File: src/rtl/memory_read_responder_pkg.sv
// Shared types and constants for the AXI4 read-channel memory responder:
// bus widths, request-queue entry layout, FSM states and response codes.
package memory_read_responder_pkg;

    localparam int MEMORY_AXI4_READ_ID_WIDTH = 2;
    localparam int MEMORY_AXI4_READ_ID_NUM   = 1 << MEMORY_AXI4_READ_ID_WIDTH;
    localparam int MEMORY_AXI4_ADDR_BIT_SIZE = 32;
    localparam int MEMORY_AXI4_DATA_BIT_NUM  = 32;
    localparam int MEMORY_AXI4_LEN_WIDTH     = 8;
    localparam int MEMORY_AXI4_BEAT_BYTES    = MEMORY_AXI4_DATA_BIT_NUM / 8;
    localparam int MEMORY_AXI4_BEAT_SHIFT    = $clog2(MEMORY_AXI4_BEAT_BYTES);

    localparam logic [1:0] AXI_RESP_OKAY   = 2'b00;
    localparam logic [1:0] AXI_RESP_SLVERR = 2'b10;

    typedef struct packed {
        logic [MEMORY_AXI4_READ_ID_WIDTH-1:0] id;
        logic [MEMORY_AXI4_ADDR_BIT_SIZE-1:0] addr;
        logic [MEMORY_AXI4_LEN_WIDTH-1:0]     len;
    } MemoryReadRespEntry;

    typedef enum logic [1:0] {
        STATE_IDLE = 2'd0,
        STATE_READ = 2'd1,
        STATE_SEND = 2'd2
    } MemoryReadResponderState;

    // INCR bursts only; the sum wraps naturally at the address width.
    function automatic logic [MEMORY_AXI4_ADDR_BIT_SIZE-1:0] nextBeatAddr(
        input logic [MEMORY_AXI4_ADDR_BIT_SIZE-1:0] addr
    );
        return addr + MEMORY_AXI4_ADDR_BIT_SIZE'(MEMORY_AXI4_BEAT_BYTES);
    endfunction

endpackage

File: src/rtl/memory_read_responder_queue_pointer.sv
// Head/tail/occupancy bookkeeping for a circular queue of SIZE entries.
// Pushes into a full queue and pops from an empty one are ignored.
module QueuePointer #(
    parameter  int SIZE  = 4,
    localparam int PTR_W = (SIZE > 1) ? $clog2(SIZE) : 1
) (
    input  logic             i_clk,
    input  logic             i_rst,
    input  logic             i_push,
    input  logic             i_pop,
    output logic [PTR_W-1:0] o_head,
    output logic [PTR_W-1:0] o_tail,
    output logic             o_full,
    output logic             o_empty
);

    localparam int               CNT_W    = $clog2(SIZE + 1);
    localparam logic [PTR_W-1:0] LAST_PTR = PTR_W'(SIZE - 1);
    localparam logic [CNT_W-1:0] FULL_CNT = CNT_W'(SIZE);

    logic [PTR_W-1:0] r_head;
    logic [PTR_W-1:0] r_tail;
    logic [CNT_W-1:0] r_count;
    logic             w_doPush;
    logic             w_doPop;

    assign w_doPush = i_push && (r_count != FULL_CNT);
    assign w_doPop  = i_pop && (r_count != '0);

    always_ff @(posedge i_clk) begin
        if (!i_rst) begin
            r_head  <= '0;
            r_tail  <= '0;
            r_count <= '0;
        end else begin
            if (w_doPush) begin
                r_tail <= (r_tail == LAST_PTR) ? '0 : r_tail + 1'b1;
            end
            if (w_doPop) begin
                r_head <= (r_head == LAST_PTR) ? '0 : r_head + 1'b1;
            end
            case ({w_doPush, w_doPop})
                2'b10:   r_count <= r_count + 1'b1;
                2'b01:   r_count <= r_count - 1'b1;
                default: r_count <= r_count;
            endcase
        end
    end

    assign o_head  = r_head;
    assign o_tail  = r_tail;
    assign o_full  = (r_count == FULL_CNT);
    assign o_empty = (r_count == '0);

endmodule

File: src/rtl/memory_read_responder.sv
// AXI4 read-channel responder: queues AR requests in order and returns INCR bursts from a sync memory.
// Optional MEMORY_READ_RESPONDER_RANGE_CHECK_EN: beats beyond the memory return SLVERR with zero data.
module memory_read_responder
    import memory_read_responder_pkg::*;
#(
    parameter int MEM_INDEX_WIDTH = 16
) (
    input  logic                                  i_clk,
    input  logic                                  i_rst,
    input  logic                                  i_arvalid,
    output logic                                  o_arready,
    input  logic [MEMORY_AXI4_READ_ID_WIDTH-1:0]  i_arid,
    input  logic [MEMORY_AXI4_ADDR_BIT_SIZE-1:0]  i_araddr,
    input  logic [MEMORY_AXI4_LEN_WIDTH-1:0]      i_arlen,
    output logic                                  o_rvalid,
    input  logic                                  i_rready,
    output logic [MEMORY_AXI4_READ_ID_WIDTH-1:0]  o_rid,
    output logic [MEMORY_AXI4_DATA_BIT_NUM-1:0]   o_rdata,
    output logic [1:0]                            o_rresp,
    output logic                                  o_rlast,
    output logic                                  o_memRe,
    output logic [MEM_INDEX_WIDTH-1:0]            o_memIndex,
    input  logic [MEMORY_AXI4_DATA_BIT_NUM-1:0]   i_memRData
);

    localparam int QUEUE_PTR_W = (MEMORY_AXI4_READ_ID_NUM > 1) ? $clog2(MEMORY_AXI4_READ_ID_NUM) : 1;

    MemoryReadResponderState r_state;
    MemoryReadResponderState w_nextState;
    MemoryReadRespEntry      r_queue [MEMORY_AXI4_READ_ID_NUM];

    logic [QUEUE_PTR_W-1:0]               w_head;
    logic [QUEUE_PTR_W-1:0]               w_tail;
    logic                                 w_full;
    logic                                 w_empty;
    logic                                 w_push;
    logic                                 w_pop;
    logic                                 w_memRe;
    logic                                 w_lastBeat;
    logic                                 w_beatError;

    logic [MEMORY_AXI4_READ_ID_WIDTH-1:0] r_id;
    logic [MEMORY_AXI4_ADDR_BIT_SIZE-1:0] r_addr;
    logic [MEMORY_AXI4_LEN_WIDTH-1:0]     r_beatCount;
    logic [MEMORY_AXI4_DATA_BIT_NUM-1:0]  r_rdata;
    logic [1:0]                           r_rresp;
    logic                                 r_fresh;

    assign o_arready  = !w_full;
    assign w_push     = i_arvalid && !w_full;
    assign w_lastBeat = (r_beatCount == '0);

`ifdef MEMORY_READ_RESPONDER_RANGE_CHECK_EN
    assign w_beatError = (r_addr >> (MEMORY_AXI4_BEAT_SHIFT + MEM_INDEX_WIDTH)) != '0;
`else
    assign w_beatError = 1'b0;
`endif

    QueuePointer #(
        .SIZE (MEMORY_AXI4_READ_ID_NUM)
    ) u_queuePointer (
        .i_clk   (i_clk),
        .i_rst   (i_rst),
        .i_push  (w_push),
        .i_pop   (w_pop),
        .o_head  (w_head),
        .o_tail  (w_tail),
        .o_full  (w_full),
        .o_empty (w_empty)
    );

    always_ff @(posedge i_clk) begin
        if (w_push) begin
            r_queue[w_tail].id   <= i_arid;
            r_queue[w_tail].addr <= i_araddr;
            r_queue[w_tail].len  <= i_arlen;
        end
    end

    always_ff @(posedge i_clk) begin
        if (!i_rst) begin
            r_state <= STATE_IDLE;
        end else begin
            r_state <= w_nextState;
        end
    end

    always_comb begin
        w_nextState = r_state;
        w_pop       = 1'b0;
        w_memRe     = 1'b0;
        case (r_state)
            STATE_IDLE: begin
                if (!w_empty) begin
                    w_pop       = 1'b1;
                    w_nextState = STATE_READ;
                end
            end
            STATE_READ: begin
                w_memRe     = !w_beatError;
                w_nextState = STATE_SEND;
            end
            STATE_SEND: begin
                if (i_rready) begin
                    w_nextState = w_lastBeat ? STATE_IDLE : STATE_READ;
                end
            end
            default: w_nextState = STATE_IDLE;
        endcase
    end

    // Memory data is only valid in the first SEND cycle, so it is passed through
    // then (r_fresh) and latched so the beat stays stable through a stall.
    always_ff @(posedge i_clk) begin
        if (!i_rst) begin
            r_id        <= '0;
            r_addr      <= '0;
            r_beatCount <= '0;
            r_rdata     <= '0;
            r_rresp     <= AXI_RESP_OKAY;
            r_fresh     <= 1'b0;
        end else begin
            case (r_state)
                STATE_IDLE: begin
                    if (w_pop) begin
                        r_id        <= r_queue[w_head].id;
                        r_addr      <= r_queue[w_head].addr;
                        r_beatCount <= r_queue[w_head].len;
                    end
                end
                STATE_READ: begin
                    r_rresp <= w_beatError ? AXI_RESP_SLVERR : AXI_RESP_OKAY;
                    r_fresh <= !w_beatError;
                    if (w_beatError) begin
                        r_rdata <= '0;
                    end
                end
                STATE_SEND: begin
                    if (r_fresh) begin
                        r_rdata <= i_memRData;
                        r_fresh <= 1'b0;
                    end
                    if (i_rready && !w_lastBeat) begin
                        r_addr      <= nextBeatAddr(r_addr);
                        r_beatCount <= r_beatCount - 1'b1;
                    end
                end
                default: begin
                    r_fresh <= 1'b0;
                end
            endcase
        end
    end

    assign o_rvalid   = (r_state == STATE_SEND);
    assign o_rlast    = o_rvalid && w_lastBeat;
    assign o_rid      = r_id;
    assign o_rresp    = r_rresp;
    assign o_rdata    = r_fresh ? i_memRData : r_rdata;
    assign o_memRe    = w_memRe;
    assign o_memIndex = MEM_INDEX_WIDTH'(r_addr >> MEMORY_AXI4_BEAT_SHIFT);

endmodule

File: config.mk
export PLATFORM = asap7
export DESIGN_NAME = memory_read_responder
export DESIGN_NICKNAME = d
export VERILOG_FILES = /design/src/rtl/memory_read_responder_pkg.sv /design/src/rtl/memory_read_responder_queue_pointer.sv /design/src/rtl/memory_read_responder.sv
export SDC_FILE = /design/constraint.sdc
export NUM_CORES = 1
export LEC_CHECK = 0
export BUFFER_PORTS_ARGS = -buffer_cell BUFx2_ASAP7_75t_R
export CAP_MARGIN = 20
export CORE_MARGIN = 1.2
export CORE_UTILIZATION = 63
export CORNER = BC
export CTS_CLUSTER_DIAMETER = 25
export DETAILED_ROUTE_END_ITERATION = 10
export PLACE_DENSITY = 0.88
export SETUP_SLACK_MARGIN = 15.0
export SKIP_LAST_GASP = 1
export SLEW_MARGIN = 10
export SYNTH_ARGS = -nofsm -noshare
export SYNTH_HDL_FRONTEND = slang
export SYNTH_HIERARCHICAL = 1
export SYNTH_MINIMUM_KEEP_SIZE = 0
export SYNTH_SLANG_ARGS = --single-unit
File: constraint.sdc
# times in ps, capacitances in fF
create_clock -name i_clk -period 520 [get_ports i_clk]
set_input_delay 52 -clock i_clk [delete_from_list [all_inputs] [get_ports i_clk]]
set_output_delay 52 -clock i_clk [all_outputs]
set_load 5 [all_outputs]
==> flow_summary.toml, run 1 <==
[run_status]
status = "finished, final reports clean"

[clock_tree]
h-tree-depth = 4
numCtsBuffers = 17
cts_setup_buffers = 0
hold_buffers = 0
insertion_delay_ps = 63
cts_sinks = 172
cts_root_buf = "BUFx4"
tritoncts = "built"
clkTransAtPathRegs_ps = 15
cts_resized = 0
clockBufferDepth = 2

[cells_and_area]
final_common_cell = "AO21x1"
syn_to_final_growth_pct = 10.3
drive_gt1_share_pct = 32.3
diodes = 0
nets = 1144
layout.cells.non_filler = 1181
mostFrequentLayoutCells = "196 x AO21x1, 172 x DFFHQNx1, 117 x INVx1"
final_core_util_pct = 70.5

[critical_path]
critPathLaunchType = "register"
cp_data_arrival_time_ps = 291
required_ps = 468
crit_path_max_fanout = 35
crit_type = "register to output port"
worst_setup_path_end_kind = "output port"

[grt]
overflow = 0
grt_pass1_wl_mm = 3.57
grt_pass1_vias = 7811
grt_max_degree = 70
grtUsageTotal_pct = 10.1

[detailed_routing]
drtPass1Iterations = 4
wl_m3_mm = 1.02
vias = 8504
wl_m4_um = 266
drtAntennaViolNets = 0
drcViolationCount = 0
vias_per_cell = 7.20
drt_iter0_drc = 199
top_layer = "M5"
wl_m2_um = 853
wl_per_cell_um = 1.87
totalWireLength_mm = 2.21

[placement]
dp_cells = 1149
hpwl_mm = 1.44
io_buffers = 115
gp_congestion = 0.552

[sta]
slew_viol_final = 0
setup_viol = 0
finalHoldViolCount = 0
rsz0062_at_grt = "false"
fin_crit_ps = 343
worst_slew_pin_slew_ps = 178
tns_ps = 0
timing.final.crit_share_pct = 66.0
fmax_mhz = 2920
max-slew-margin-rel_pct = 44.4
clock_skew_ps = 4.30

[logic_synthesis]
netlist_area_um2 = 122
async_reset_ff_share_pct = 0
ys_seq_elements = 172
yosysUniqueCellTypes = 37
ys_warn_count = 33
synth_flop_cell = "DFFHQNx1"
synthCells = 999
yosysSeqAreaShare_pct = 41.1
syn_area_per_cell_um2 = 0.122

[floorplan]
num_rows = 51
dieArea_um2 = 266
initial_core_util_pct = 63.9
die_h_um = 16.3
die_x_um = 16.3
io_pins = 134
core_um2 = 191

[power_and_ir_drop]
power.total_w = 0.00264
ir_worst_vdd_mv = 5.54
p_leak_nw = 87.1
p_per_area_mw_per_mm2 = 19600

[flow_run]
maxCapViolCount = 0

[min_path]
hp-class = "primary input to register"
[power by group]
group / switching, W / internal [W] / leakage, nW
registers: 0.000146 / 0.000848 / 27.0
logic: 0.000569 / 0.000583 / 54.5
clock network: 0.000211 / 0.000278 / 5.52
[through the flow]
stage	setup slack [ps]	hold slack [ps]	instance area, um^2
after global routing	176	1.72	135
after CTS	188	3.29	135
after floorplan	293	47.7	122
after global placement	222	49.1	128
final	177	4.55	135
after detailed placement	220	49.5	128
[layer usage]
layer,vias to the layer above,track usage [%]
M4,71,3.41
M7,-,0
M1,3473,-
M5,0,3.00
M2,4485,23.3
M3,475,19.6
M6,0,0
[sequential cells by signal (all words and copies together) (netlist names)]
signal and cells:
r_queue 104, r_rdata 32, r_addr 16, r_beatCount 8
u_queuePointer/r_count 3, o_rid 2, r_state 2, u_queuePointer/o_head 2
u_queuePointer/o_tail 2, r_fresh 1
[cell usage after synthesis (2+ instances only)]
master,count,area [um^2]
AND2x2,45,3.94
OR2x2,9,0.787
OR3x1,26,2.27
BUFx3,4,0.350
BUFx2,70,5.10
XNOR2x2,5,0.802
AOI21x1,4,0.467
OAI21x1,8,0.933
NAND2x1,52,4.55
BUFx6f,4,0.583
OR4x1,5,0.510
OA211x2,91,10.6
DFFHQNx1,172,50.2
OA21x2,31,3.16
AO21x1,196,17.1
AND2x4,2,0.292
INVx1,118,5.16
NOR2x1,111,9.71
AO32x1,8,0.933
AND3x1,18,1.57
AO221x1,4,0.583
[worst max-delay path: stages, from the launching register on]
cell and delay [ps]:
DFFHQNx1 36, BUFx3 31, NAND2x2 10, INVx1 69
AND3x1 34, BUFx2 21
[cell type report]
| class | instances | area (um^2) |
|---|---|---|
| multi-input cells | 629 | 60.5 |
| clock inverters | 11 | 1.72 |
| inverters | 118 | 5.18 |
| fillers | 984 | 56.4 |
| clock buffers | 21 | 4.80 |
| repair buffers | 126 | 9.35 |
| well taps | 102 | 2.97 |
| tie cells | 2 | 0.0875 |
| flip-flops and latches | 172 | 50.2 |
[logic make-up after synthesis]
group / after synthesis / synth area share [%]
compound gates: 346 / 28.2
xor+xnor: 7 / 0.931
buf+inv: 197 / 9.38
flops: 172 / 41.1
other cells: 1 / 0.0358
simple gates: 276 / 20.4
[path summary, 6_finish.rpt]
check	start	endpoint	slack (ps)	depth (start not counted)
hold / removal	i_araddr[2]	r_queue[0][10]	5	2
setup reg to reg	u_queuePointer/o_head[0]	r_beatCount[6]	221	7
setup / recovery	r_state[0]	o_rlast	177	5
hold reg to reg	r_queue[0][5]	r_queue[0][5]	50	2
No activity file was read; power rests on OpenSTA's default activity.
==> run 2: changes to the inputs <==
- ABC_AREA: default -> 1
- CORE_UTILIZATION: 63 -> 58
- PLACE_DENSITY: 0.88 -> 0.82
- clock period: 520 -> 352 ps (I/O delays scaled with it)
==> flow_summary.toml, run 2 <==
[sta]
setup_viol = 0
worst_slew_pin_slew_ps = 148
fin_crit_ps = 285
tns_ps = 0
rsz0062_at_grt = "false"
slew_viol_final = 0
timing.final.crit_share_pct = 80.9
holdWs_ps = 2.23
clock_skew_ps = 4.89
max-slew-margin-rel_pct = 53.9
fmax_mhz = 3510
finalHoldViolCount = 0

[critical_path]
crit_path_max_fanout = 35
crit_type = "register to output port"
cp_data_arrival_time_ps = 249
critPathLaunchType = "register"
r2r_start = "u_queuePointer/r_count[0]"
worst_setup_path_end_kind = "output port"
reg2reg_slack_ps = 85
r2r_cells = 8
r2r_end = "r_queue[1][17]"
required_ps = 317

[clock_tree]
clkTransAtPathRegs_ps = 14
tritoncts = "built"
h-tree-depth = 4
cts_root_buf = "BUFx4"
cts_setup_buffers = 0
insertion_delay_ps = 64
numCtsBuffers = 17
cts_sinks = 172
clockBufferDepth = 2

[logic_synthesis]
async_reset_ff_share_pct = 0
netlist_area_um2 = 126
synth_commonest_cells = "178 x NAND2x1, 172 x DFFHQNx1, 144 x AO21x1"
synth_flop_cell = "DFFHQNx1"
synth_area_leaders = "DFFHQNx1 40%, NAND2x1 12%, AO21x1 10%"
syn_area_per_cell_um2 = 0.124
ys_seq_elements = 172
yosysTopAreaCellShare_pct = 39.7
ys_warn_count = 33
yosysUniqueCellTypes = 28
synth.most_common_cell = "NAND2x1"
synthCells = 1021
yosysSeqAreaShare_pct = 39.7
yosys.area.top_type = "DFFHQNx1"

[grt]
grtUsageTotal_pct = 9.64
grt_pass1_vias = 8219
overflow = 0
grt_max_degree = 53
grt_pass1_wl_mm = 3.84

[min_path]
hp-class = "primary input to register"
whs_endpoint = "r_beatCount[7]"
hp-start = "i_rst"
hold_depth = 3

[floorplan]
num_rows = 54
dieArea_um2 = 295
core_um2 = 214
initial_core_util_pct = 59.0
die_x_um = 17.2
die_h_um = 17.2
io_pins = 134

[cells_and_area]
fin_area_um2 = 146
top_register = "r_queue"
final_core_util_pct = 68.2
drive_gt1_share_pct = 32.4
fill_cells = 1085
mostFrequentLayoutCells = "178 x NAND2x1, 172 x DFFHQNx1, 170 x BUFx2"
largest_reg_flops = 104
reg_top3 = "r_queue: 104 flops, r_rdata: 32 flops, r_addr: 16 flops"
diodes = 0
nets = 1237
syn_to_final_growth_pct = 15.6
final_common_cell = "NAND2x1"

[power_and_ir_drop]
pwr-share-comb_pct = 45.6
internal_power_w = 0.00240
ir_worst_vdd_mv = 8.71
seq_power_share_pct = 36.7
power_switching_share_pct = 40.0
p_per_area_mw_per_mm2 = 27400
p_sw_w = 0.00160
pwr-share-clk_pct = 17.7
p_leak_nw = 88.5

[placement]
hpwl_mm = 1.56
place_area_um2 = 135
io_buffers = 115
gp_congestion = 0.540

[detailed_routing]
drtPass1Iterations = 4
drtAntennaViolNets = 0
wl_m3_mm = 1.08
totalWireLength_mm = 2.32
drt_iter0_drc = 174
drcViolationCount = 0
wl_per_cell_um = 1.81
wl_m4_um = 188
vias = 8950
wl_m2_um = 980
vias_per_cell = 6.99
top_layer = "M5"

[flow_run]
maxCapViolCount = 0

[run_status]
status = "finished, final reports clean"
==> run 2: cell types whose count changed after synthesis, moves of 9 or more <==
cell and delta:
OA21x2 +68, OR2x2 -9, INVx1 -43, AO21x1 -52
OAI21x1 +35, AND2x2 -33, NAND2x1 +126, AOI21x1 +48
OA211x2 -56, OR3x1 -25
==> run 2: worst max-delay path by stage <==
stage | from | to | slack [ps] | cells past startpoint
global placement | u_queuePointer/r_count[0] | r_queue[1][17] | 89 | 8
finish | r_fresh | o_rdata[24] | 67 | 5
detailed placement | u_queuePointer/r_count[0] | r_queue[1][24] | 88 | 8
floorplan | u_queuePointer/r_count[0] | r_queue[3][10] | 116 | 8
CTS | r_fresh | o_rdata[19] | 68 | 5
global route | r_fresh | o_rdata[23] | 56 | 5
==> run 2: area by class of cell <==
class | count | area [um^2] | share of cell area, %
clock buffer | 18 | 3.81 | 2.60
multi-input combinational | 697 | 67.3 | 46.1
clock inverter | 14 | 3.44 | 2.36
tap | 108 | 3.15 | 2.16
tie | 2 | 0.0875 | 0.0599
sequential | 172 | 50.2 | 34.3
timing repair buffer | 189 | 14.5 | 9.94
inverter | 80 | 3.59 | 2.46
==> run 2: kinds of logic after synthesis <==
| kind of cell | Yosys count | share of synthesized area, % |
|---|---|---|
| compound gates | 374 | 30.1 |
| simple gates | 321 | 22.9 |
| flops | 172 | 39.7 |
| buf+inv | 151 | 7.02 |
| xor+xnor | 2 | 0.254 |
| other cells | 1 | 0.0346 |
==> run 2: what timing repair did <==
action,in CTS,in global routing
hold buffers,46,9
endpoints found under the hold margin,84,24
gates resized for setup,0,0
==> run 2: worst max-delay path, stage by stage (launching register included) <==
cell	delay [ps]
DFFHQNx1	38
INVx2	50
BUFx6f	34
NOR2x1	12
AO21x1	19
BUFx2	20
==> run 2: power by group through the flow <==
stage	combinational [W]	clock, W	sequential [W]
2_1_floorplan	0.00160	0	0.00147
5_1_grt	0.00191	0.000737	0.00148
3_5_place_dp	0.00181	0	0.00149
4_1_cts	0.00183	0.000713	0.00147
3_3_place_gp	0.00179	0	0.00149
6_report	0.00183	0.000709	0.00147
==> run 2: routing by layer <==
layer	GRT usage, %	up-vias
M7	0	-
M6	0	0
M5	2.81	0
M4	2.22	71
M3	18.2	404
M2	23.9	4840
M1	-	3635
==> run 2: metrics by stage <==
step / total power (W) / cells / setup WS [ps]
floorplan: 0.00307 / 1022 / 116
global placement: 0.00328 / 1193 / 89.4
detailed placement: 0.00330 / 1193 / 87.9
CTS: 0.00401 / 1271 / 67.5
global route: 0.00413 / 1280 / 56.2
finish: 0.00400 / 1280 / 67.3
==> run 3: changes to the inputs <==
- CORE_UTILIZATION: 58 -> 53
- PLACE_DENSITY: 0.82 -> 0.79
- clock period: 352 -> 260 ps (I/O delays scaled with it)
==> flow_summary.toml, run 3 (synthesis gave the netlist of run 2 again) <==
[sta]
timing.final.crit_share_pct = 91.7
max-slew-margin-rel_pct = 49.9
fin_crit_ps = 238
worst_slew_pin_slew_ps = 160
slew_viol_final = 0
clock_skew_ps = 5.87
setup_viol = 0
finalHoldViolCount = 0
rsz0062_at_grt = "true"
fmax_mhz = 4200
tns_ps = 0

[cells_and_area]
final_core_util_pct = 65.0
fin_area_um2 = 151
drive_gt1_share_pct = 36.2
mostFrequentLayoutCells = "223 x BUFx2, 177 x NAND2x1, 170 x DFFHQNx1"
nets = 1302
top_register = "r_queue"
multi_input_area_um2 = 67.4
syn_to_final_growth_pct = 19.7
largest_reg_flops = 104
final_common_cell = "BUFx2"
diodes = 0
reg_top3 = "r_queue: 104 flops, r_rdata: 32 flops, r_addr: 16 flops"
ff_latch_area_um2 = 50.2
fill_cells = 1171

[critical_path]
crit_type = "register to register"
required_ps = 316
critPathLaunchType = "register"
worst_setup_path_end_kind = "register"
crit_path_max_fanout = 45
cp_data_arrival_time_ps = 294

[clock_tree]
clkTransAtPathRegs_ps = 18
tritoncts = "built"
cts_root_buf = "BUFx4"
cts_sinks = 172
clockBufferDepth = 2
insertion_delay_ps = 67
numCtsBuffers = 17
h-tree-depth = 4

[flow_run]
maxCapViolCount = 0

[floorplan]
core_um2 = 233
num_rows = 56
initial_core_util_pct = 54.3
die_x_um = 17.8
die_h_um = 17.8
dieArea_um2 = 318
io_pins = 134

[placement]
gp_congestion = 0.554
io_buffers = 115
hpwl_mm = 1.56
place_area_um2 = 135

[power_and_ir_drop]
internal_power_w = 0.00329
power_switching_share_pct = 40.3
seq_power_share_pct = 36.0
pwr-share-clk_pct = 17.1
ir_worst_vdd_mv = 13.3
p_per_area_mw_per_mm2 = 36400
p_sw_w = 0.00221
pwr-share-comb_pct = 46.9
p_leak_nw = 92.5

[min_path]
hp-class = "primary input to register"

[detailed_routing]
totalWireLength_mm = 2.40
drtPass1Iterations = 4
wl_per_cell_um = 1.78
drtAntennaViolNets = 0
drcViolationCount = 0
drt_iter0_drc = 168
vias_per_cell = 6.83
vias = 9217

[grt]
grt_max_degree = 53
grt_pass1_wl_mm = 3.94
grtUsageTotal_pct = 9.16
grt_pass1_vias = 8657
overflow = 0

[run_status]
status = "finished, final reports clean"
[run 3: cell type report]
type	count	area share, %
multi-input cells	697	44.6
flip-flops and latches	172	33.2
clock buffers	17	2.23
well taps	112	2.16
clock inverters	15	2.43
repair inverters	1	0.0386
tie cells	2	0.0578
repair buffers	253	13.0
inverters	80	2.40
[run 3: path summary, 6_finish.rpt]
kind,start,endpoint,slack (ps),depth (start not counted)
worst max-delay path,u_queuePointer/r_count[1],r_queue[3][14],22,9
worst min-delay path,i_araddr[15],r_queue[0][23],1,4
worst max register to register,u_queuePointer/r_count[1],r_queue[3][14],22,9
worst min register to register,u_queuePointer/o_tail[1],u_queuePointer/o_tail[1],44,2
[run 3: per-layer routing]
layer	up-vias	routed length [um]	track usage (%)
M1	3765	-	-
M2	4924	969	21.6
M3	455	1150	18.2
M4	73	216	2.57
M5	0	65	2.30
M6	0	0	0
M7	-	0	0
[run 3: worst max-delay path: stages (launching register included)]
cell and delay [ps]:
DFFHQNx1 46, NAND2x2 19, NOR2x1 18, INVx1 13, AND3x1 27, NAND2x1 13, BUFx6f 25, NAND2x2 16
OA21x2 17, BUFx2 13
[run 3: what timing repair did]
| item | 4_1_cts | 5_1_grt |
|---|---|---|
| hold buffers | 103 | 6 |
| setup endpoints to repair | 22 | 29 |
| endpoints found under the hold margin | 135 | 15 |
| cloned | 0 | 1 |
| setup buffers | 0 | 6 |
| pin swaps | 0 | 1 |
| resized for setup | 3 | 8 |
[run 3: metrics by stage]
step,hold slack [ps],worst slack [ps],total power [W],instances
final,1.21,21.6,0.00550,1349
after global routing,0.0727,11.3,0.00568,1349
after CTS,0.0888,16.8,0.00548,1336
after detailed placement,43.9,25.8,0.00450,1201
after global placement,43.6,26.8,0.00448,1201
after floorplan,31.6,24.3,0.00416,1022
[run 3: power by group through the flow]
stage	logic (W)	clock network, W	registers (W)
6_report	0.00258	0.000940	0.00198
3_5_place_dp	0.00249	0	0.00202
2_1_floorplan	0.00217	0	0.00199
4_1_cts	0.00255	0.000946	0.00198
3_3_place_gp	0.00247	0	0.00201
5_1_grt	0.00270	0.000976	0.00201
